[config.mk]
export PLATFORM = ihp-sg13g2
export DESIGN_NAME = smvm_row_collector
export DESIGN_NICKNAME = d
export VERILOG_FILES = /design/src/rtl/smvm_row_collector.sv
export SDC_FILE = /design/constraint.sdc
export NUM_CORES = 1
export LEC_CHECK = 0
export BUFFER_PORTS_ARGS = -buffer_cell sg13g2_buf_2
export CORE_ASPECT_RATIO = 1.5
export CORE_MARGIN = 25
export CORE_UTILIZATION = 45
export DETAILED_ROUTE_END_ITERATION = 8
export PLACE_DENSITY = 0.74
export SYNTH_ARGS = -nofsm -noshare
export SYNTH_HDL_FRONTEND = slang
export SYNTH_SLANG_ARGS = --single-unit
[constraint.sdc]
create_clock -name clk -period 3.6 [get_ports clk]
set_input_delay 0.54 -clock clk [delete_from_list [all_inputs] [get_ports clk]]
set_output_delay 0.54 -clock clk [all_outputs]
set_load 0.1 [all_outputs]
[src/rtl/smvm_row_collector.sv]
// smvm_row_collector: tags SMVM row results, buffers them in a FIFO and drains them over ready/valid
module smvm_row_collector #(
  parameter int DATA_W = 12,
  parameter int ROW_W  = 8,
  parameter int DEPTH  = 8,
  parameter int PTR_W  = 3
) (
  input  logic              clk,
  input  logic              rst,
  input  logic              start,
  input  logic [ROW_W-1:0]  row_count_in,
  input  logic              in_valid,
  input  logic [DATA_W-1:0] data_in,
  output logic              out_valid,
  input  logic              out_ready,
  output logic [DATA_W-1:0] out_data,
  output logic [ROW_W-1:0]  out_row,
  output logic              out_last,
  output logic              done,
  output logic              overflow,
  output logic              unexpected,
  output logic [PTR_W:0]    level
);
  typedef enum logic [1:0] {IDLE, COLLECT, DRAIN, DONE} state_t;
  state_t state_q;
  logic [ROW_W+DATA_W-1:0] mem_q [DEPTH];
  logic [ROW_W+DATA_W-1:0] head;
  logic [PTR_W-1:0] wptr_q, rptr_q;
  logic [PTR_W:0] level_q, level_d;
  logic [ROW_W-1:0] tag_q, acc_q, rc_q;
  logic done_q, ovf_q, unx_q;
  logic col_in, full, pop, push, go;
  assign col_in = in_valid && state_q == COLLECT;
  assign full = level_q == (PTR_W+1)'(DEPTH);
  assign pop = out_valid && out_ready;
  // pop-then-push: a full FIFO still accepts a write when the head leaves this cycle
  assign push = col_in && !(full && !pop);
  assign go = state_q == IDLE && start && row_count_in != '0;
  assign level_d = level_q + (PTR_W+1)'(push) - (PTR_W+1)'(pop);
  assign head = mem_q[rptr_q];
  assign out_valid = level_q != '0;
  assign out_data = head[DATA_W-1:0];
  assign out_row = head[ROW_W+DATA_W-1:DATA_W];
  assign out_last = out_valid && out_row == rc_q - ROW_W'(1);
  assign done = done_q;
  assign overflow = ovf_q;
  assign unexpected = unx_q;
  assign level = level_q;
  always_ff @(posedge clk)
    if (push) mem_q[wptr_q] <= {tag_q, data_in};
  always_ff @(posedge clk) begin
    if (rst) begin
      state_q <= IDLE;
      wptr_q  <= '0;
      rptr_q  <= '0;
      level_q <= '0;
      tag_q   <= '0;
      acc_q   <= '0;
      rc_q    <= '0;
      done_q  <= 1'b0;
      ovf_q   <= 1'b0;
      unx_q   <= 1'b0;
    end else begin
      level_q <= level_d;
      if (push) wptr_q <= wptr_q + PTR_W'(1);
      if (pop) rptr_q <= rptr_q + PTR_W'(1);
      done_q <= (state_q == IDLE && start && row_count_in == '0) || (state_q == DRAIN && level_q == '0);
      ovf_q <= !go && (ovf_q || (col_in && full && !pop));
      unx_q <= !go && (unx_q || (in_valid && state_q != COLLECT));
      case (state_q)
        IDLE: if (go) begin
          rc_q    <= row_count_in;
          tag_q   <= '0;
          acc_q   <= '0;
          state_q <= COLLECT;
        end
        COLLECT: if (in_valid) begin
          tag_q <= tag_q + ROW_W'(1);
          acc_q <= acc_q + ROW_W'(1);
          if (acc_q + ROW_W'(1) == rc_q) state_q <= DRAIN;
        end
        DRAIN: if (level_q == '0) state_q <= DONE;
        default: state_q <= IDLE;
      endcase
    end
  end
endmodule
* Word level (Yosys, flattened, before mapping)
Memories as Yosys holds them, arrays and structs flattened. A register that Yosys moved wholly into a read port is not among the register bits.
Cells that the tools add are included.
** Storage, ports and cells
- Register bits after elaboration :: 39
- Memory bits (writable) :: 160
- Input bits :: 25
- Output and inout bits :: 29
- Word-level logic and storage cells :: 71
- Memories :: 1
** Memory list
- mem_q :: words 8, bits a word 20, read ports 1, clocked after memory_dff 1, wr ports 1, line 26 : logic [ROW_W+DATA_W-1:0] mem_q [DEPTH];
** Operators by class
- Add/sub/neg operators :: 7
- Equality and inequality tests :: 10
- Muxes and demuxes :: 14
- Reductions and logical operators :: 29
** Operators by type and width (number)
- 8-bit case mux with 2 select lines :: 2
- 8-bit two-way mux :: 3
- 8-bit by 1-bit adder with 8-bit output, second input constant :: 2
- 8-bit equality test :: 2
- 1-bit logical AND :: 14
- 8-bit logical NOT :: 1
- 2-bit two-way mux :: 4
- 8-bit nonzero test :: 1
- 8-bit by 1-bit subtractor with 8-bit output, second input constant :: 1
- 3-bit by 1-bit adder with 3-bit output, second input constant :: 2
- 3-bit two-way mux :: 2
- 2-bit by 1-bit inequality test with 1-bit output, second input constant :: 3
- 2-bit case mux with 3 select lines :: 1
- 4-bit by 1-bit adder with 4-bit output :: 1
- 4-bit equality test, second input constant :: 1
- 4-bit logical NOT :: 1
- 2-bit inequality test, second input constant :: 2
- 4-bit AND reduction :: 1
- 4-bit nonzero test :: 1
- 4-bit by 1-bit subtractor with 4-bit output :: 1
- 1-bit logical NOT :: 3
- 1-bit logical OR :: 3
- 3-bit AND reduction :: 1
- 2-bit by 1-bit equality test with 1-bit output, second input constant :: 1
- 5 further kinds :: 6

* Logic depth before layout (Yosys ltp)
Gate-level depths: netlist of the first run.
- Depth in word-level cells :: 8
- Mapped depth :: 11
- Gate-level depth less buffers :: 6

* Worst setup path after synthesis of the first run
Ideal clock, no wire load.
- Path type :: register -> output
- Start point :: register (tool-made name)
- End point :: output port out_last
- Arrival :: 1817 ps
- Required time :: 3060 ps
- Path slack :: 1243 ps
- Cell stages (with the launch flop) :: 9
- Buffers on the path :: 2
- Path through :: dfrbpq_1 -> buf_8 -> buf_8 -> mux4_1 -> mux2_1 -> xor2_1 -> mux2_1 -> nor3_1 -> and4_1
** RTL lines
- end, declared :: line 18 : output logic out_last,

==> results of run 1 <==
path summary, 6_finish.rpt:
| kind | depth (start not counted) | endpoint | startpoint |
|---|---|---|---|
| setup / recovery | 8 | out_last | flip-flop |
| setup reg to reg | 8 | mem_q[2][3]$_DFFE_PP_ | state_q[0]$_SDFFE_PP0P_ |
| hold reg to reg | 2 | overflow$_SDFF_PP0_ | overflow$_SDFF_PP0_ |
| hold / removal | 2 | overflow$_SDFF_PP0_ | overflow$_SDFF_PP0_ |
cells in the final DEF, fill, tap and decap left out, drive strengths merged:
master,count
a21oi,28
xnor2,18
nor3,17
or2,3
buf,137
a21o,5
a221oi,2
tiehi,202
and3,2
and4,1
nand2,46
a22oi,3
o21ai,30
nor4,3
nand2b,8
inv,13
mux4,40
nor2,39
or3,1
mux2,166
and2,11
nand3,6
nand4,3
dfrbpq,202
or4,1
nand3b,8
nor2b,10
xor2,11
cells by family (layout without fill, tap and decap cells):
family / Yosys count / after routing / synth area share (%)
compound gates: 68 / 68 / 3.641
xor+xnor: 29 / 29 / 2.334
buf+inv: 96 / 150 / 6.297
flops: 202 / 202 / 54.86
mux: 206 / 206 / 25.16
other cells: 1 / 202 / 0.04023
simple gates: 159 / 159 / 7.675
routing by layer:
layer | up-vias | global-route usage (%) | part of all wire (%) | wire length (um)
Metal2 | 2717 | 15.33 | 56 | 16160
Metal4 | 0 | 0.02044 | 0.94 | 274
Metal5 | - | 0 | 0 | 0
Metal3 | 48 | 9.532 | 43 | 12630
Metal1 | 3177 | - | - | -
flip-flops by register name, indices dropped and copies added (netlist names), named ones only:
signal and count:
mem_q 160, acc_q 8, rc_q 8, tag_q 8, level 4, rptr_q 3
wptr_q 3, state_q 2, done 1, overflow 1, unexpected 1
through the flow:
stage | util, % | power, W | hold WS (ps) | setup slack, ps
after global routing | 52.61 | 0.006113 | 290.3 | 659.9
after CTS | 52.61 | 0.005983 | 283.5 | 782.2
final | 52.61 | 0.005955 | 278.6 | 842.5
after global placement | 48.97 | 0.004064 | 272.2 | 1199
after detailed placement | 48.97 | 0.004071 | 275.7 | 1125
after floorplan | - | 0.003939 | 262.2 | 1243
Yosys cell counts (2+ instances only):
cell type,n
dfrbpq_1,202
mux2_1,165
nand2_1,45
mux4_1,40
nor2_1,38
buf_1,35
o21ai_1,30
a21oi_1,27
buf_2,20
xnor2_1,18
nor3_1,16
buf_4,13
inv_1,13
buf_8,11
xor2_1,11
and2_1,10
nor2b_1,9
nand2b_1,8
nand3b_1,8
nand3_1,6
a21o_1,5
buf_16,4
a22oi_1,3
nand4_1,3
a221oi_1,2
and3_1,2
nor4_1,2
or2_1,2
where the power goes:
group | switching [W] | internal, W
sequential | 0.0000634 | 0.00321
combinational | 0.000451 | 0.000319
clock | 0.000642 | 0.00126
worst reg2reg max path: cells and delay by family (launching register included):
kind                   cells  stage delay [ps]
DFF                        1              250
buffers and inverters      2              500
muxes                      1              230
and+or+nand+nor            4              660
AOI/OAI and AO/OA          1              160
area by class of cell:
cell class              count  area (um2)
fillers                  2036       18650
flip-flops and latches    202        9896
multi-input cells         462        7000
tie cells                 202        1466
clock buffers              34        1433
repair buffers            103       845.5
inverters                  13       70.76
==> qor.yml, run 1 <==
status: "complete, no violations"
worst_setup_path_end_kind: "primary output"
p_per_area_nw_per_um2: 287.5
path_cells: "buf_1 -> mux4_1 -> mux2_1 -> xor2_1 -> a21oi_1 -> o21ai_1 -> and4_1 -> buf_2"
crit_family: "buffers and inverters"
synth_area_leaders: "dfrbpq_1 (55%), mux2_1 (17%), mux4_1 (8.4%), nand2_1 (1.8%), nor2_1 (1.5%)"
insertion_delay_ps: 300
stdcell_area_um2: 20710
nWellTaps: 0
avgSynthCellArea_um2: 23.70
clockBufferDepth: 3
crit_required_ps: 3060
drv_fanout: 0
nNetsFinal: 1040
worst_path_max_delay_cell: "buf_1"
rows: 64
fin_setup_tns_ps: 0
synth-main-ff-cell: "dfrbpq_1"
worst_hold_path_type: "reg -> reg"
drive_gt1_share_pct: 9.646
die_w_um: 213.5
fin_crit_ps: 2757
max_freq_mhz: 362.6
synth.distinct_cells: 41
dp_cells: 982
worst_slew_pin_slew_ps: 429.5
path_buf_inv: 2
drtIter0Drc: 149
yosysTopAreaCell: "dfrbpq_1"
htreeDepth: 2
skew_ps: 6.102
clkTransAtPathRegs_ps: 30
rrSetupSlack_ps: 1690
cts_buffers: 31
start_kind: "flip-flop"
fin_cells: 1016
ios: 54
wire_per_inst_um: 28.61
rsz0062_at_grt: "no"
grt_use_total_pct: 6.088
ctsResizeCount: 0
wl_um: 29070
holdBufCountCts: 0
grt_overflow: 0
synthCells: 761
worst-path-max-fanout: 8
die-area_um2: 63020
ys_ff_latch: 202
netlist_area_um2: 18040
initial_utilization_pct: 45.82
areaGrowthSynthToFinish_pct: 14.82
port_buffers: 53
cp.arrival_ps: 2220
drc: 0
ir_drop_mv: 3.449
cts_tree: "built"
hpwl_um: 21590
finalCritPeriodShare_pct: 76.60
antennaDiodeCount: 0
critPathMaxStageDelay_ps: 390
drv_cap: 0
yosysWarnings: 1
p_leak_nw: 1300
criticalPathCategory: "reg -> out"
drtPass1Iterations: 4
grt_pass1_wl_um: 44780
antenna_found_initial: 0
vias: 5942
grt_pass1_vias: 6279
clkSinkCount: 202
finalSetupViolations: 0
synth_top_area_share_pct: 54.86
slew_headroom_pct: 82.87
root_buffer: "buf_8"
hold_viol: 0
gp_congestion: 0.5008
fp.dieH_um: 295.2
ant_nets: 0
drv_slew: 0
grt_max_degree: 9
core_region_area_um2: 39370
viasPerCell: 5.848
yosysSeqAreaShare_pct: 54.86
post-cts-setup-buffers: 0
dpl_cell_area_um2: 19280
Note: power is estimated with default switching activity, not from simulation.
==> run 2: changes to the inputs <==
--- a/config.mk
+++ b/config.mk
@@ -10,7 +10,7 @@
 export CORE_MARGIN = 25
 export CORE_UTILIZATION = 45
 export DETAILED_ROUTE_END_ITERATION = 8
-export PLACE_DENSITY = 0.74
+export PLACE_DENSITY = 0.76
 export SYNTH_ARGS = -nofsm -noshare
 export SYNTH_HDL_FRONTEND = slang
 export SYNTH_SLANG_ARGS = --single-unit
==> constraint.sdc (replaced) <==
create_clock -name clk -period 2.2 [get_ports clk]
set_input_delay 0.33 -clock clk [delete_from_list [all_inputs] [get_ports clk]]
set_output_delay 0.33 -clock clk [all_outputs]
set_load 0.1 [all_outputs]
==> run 2 against run 1 <==
Effect of this change:
- utilization is 0.48 points higher
- highest routed layer unchanged
- largest cell class unchanged
- flip-flop and latch count stayed put
- first-iteration DRC count is 74% higher
- routed wire length is 0.64% higher
- total power is 64% higher
- via count is 0.37% lower
- count of clock-buffer cells in the layout stayed put
- cell count is 0.59% higher
==> qor.yml, run 2 (same netlist as run 1, synthesis figures left out) <==
holdBufCountCts: 0
ir_drop_mv: 8.588
hold_viol: 0
worst-path-max-fanout: 7
fin_cells: 1022
initial_utilization_pct: 45.82
slew_headroom_pct: 82.34
largest_reg_flops: 160
vias: 5920
die-area_um2: 63020
worst_path_max_delay_cell: "and4_2"
areaGrowthSynthToFinish_pct: 15.87
antennaDiodeCount: 0
cts_buffers: 31
viasPerCell: 5.793
die_w_um: 213.5
drtPass1Iterations: 4
grt_overflow: 0
p_per_area_nw_per_um2: 467.2
wire_per_inst_um: 28.62
crit_required_ps: 1870
path_buf_inv: 2
start_kind: "flip-flop"
fin_crit_ps: 2063
skew_ps: 11.15
clockBufferDepth: 3
dp_cells: 988
root_buffer: "buf_8"
finalCritPeriodShare_pct: 93.76
status: "complete, no violations"
critPathMaxStageDelay_ps: 230
grt_pass1_vias: 6408
min_to: "rc_q[2]$_SDFFE_PP0P_"
post-cts-setup-buffers: 0
port_buffers: 53
min_path_cells: 3
criticalPathCategory: "reg -> out"
clkSinkCount: 202
r2r-start: "state_q[0]$_SDFFE_PP0P_"
r2r_end: "mem_q[5][7]$_DFFE_PP_"
ios: 54
drv_cap: 0
crit_family: "multiplexers"
reg2regPathDepth: 6
insertion_delay_ps: 300
drc: 0
ant_nets: 0
path_cells: "buf_8 -> mux4_1 -> mux2_1 -> xor2_1 -> mux2_1 -> a21o_1 -> and4_2 -> buf_16"
p_leak_nw: 1290
drv_slew: 0
core_region_area_um2: 39370
antenna_found_initial: 0
fp.dieH_um: 295.2
rrSetupSlack_ps: 520
wl_um: 29250
drive_gt1_share_pct: 11.74
gp_congestion: 0.4988
clkTransAtPathRegs_ps: 30
grt_use_total_pct: 6.215
grt_pass1_wl_um: 45760
worst_setup_path_end_kind: "primary output"
rsz0062_at_grt: "no"
worst_hold_path_type: "in -> reg"
drv_fanout: 0
hpwl_um: 21920
top_register: "mem_q"
max_freq_mhz: 484.8
fin_setup_tns_ps: 0
layout_common_cells: "tiehi (202), dfrbpq_1 (199), mux2_1 (165)"
rows: 64
power_w: 0.009765
cp.arrival_ps: 1730
worst_slew_pin_slew_ps: 442.8
grt_max_degree: 9
nNetsFinal: 1046
cpMostUsedCell: "mux2_1"
hp-start: "row_count_in[2]"
htreeDepth: 2
worst-path-stages: 8
drtIter0Drc: 260
nWellTaps: 0
layout_commonest_cell: "tiehi"
finalSetupViolations: 0
cts_tree: "built"
[run 2: layout make-up]
cell class / instances / area (um2)
fillers: 2049 / 18460
flip-flops and latches: 202 / 9901
multi-input cells: 462 / 7002
tie cells: 202 / 1466
clock buffers: 34 / 1433
repair buffers: 109 / 1029
inverters: 13 / 70.76
[run 2: how the worst max path moves through the flow]
stage | startpoint | endpoint | slack (ps)
floorplan | flip-flop | out_last | 50
global placement | flip-flop | out_last | 300
detailed placement | flip-flop | out_last | 200
CTS | flip-flop | out_last | 8
global route | flip-flop | out_last | 5
finish | flip-flop | out_last | 140
[run 2: where the power goes]
part | switching, W | internal, W | total, W
Clock | 0.00106 | 0.00207 | 0.00313
Combinational | 0.000748 | 0.000533 | 0.00128
Sequential | 0.0000960 | 0.00526 | 0.00536
Total | 0.00190 | 0.00786 | 0.00976
[run 2: timing repair]
action                                 in CTS  in global routing
endpoints found under the hold margin       0                  0
setup endpoints to repair                   1                  6
gates resized for setup                     5                  8
pin swaps                                   0                  1
[run 2: metal layers]
metal	GRT usage [%]	vias up	wire length [um]
Metal1	-	3191	-
Metal2	15.50	2684	16270
Metal3	9.866	45	12710
Metal4	0	0	278
Metal5	0	-	0
[run 2: worst reg2reg max path: cells and delay by family, from the launching register on]
kind | cells | stage delay, ps
buffers and inverters | 1 | 260
AOI/OAI and AO/OA | 1 | 140
DFF | 1 | 250
muxes | 1 | 160
and+or+nand+nor | 3 | 750
[run 2: stage by stage]
step	setup slack, ps	instance area (um2)	hold WS [ps]	util [%]
2_1_floorplan	53.22	19500	262.2	-
3_3_place_gp	297.7	19410	273.3	49.31
3_5_place_dp	204.7	19410	275.1	49.31
4_1_cts	7.568	20860	190.1	53.00
5_1_grt	5.083	20900	181.4	53.10
6_report	137.3	20900	211.0	53.10
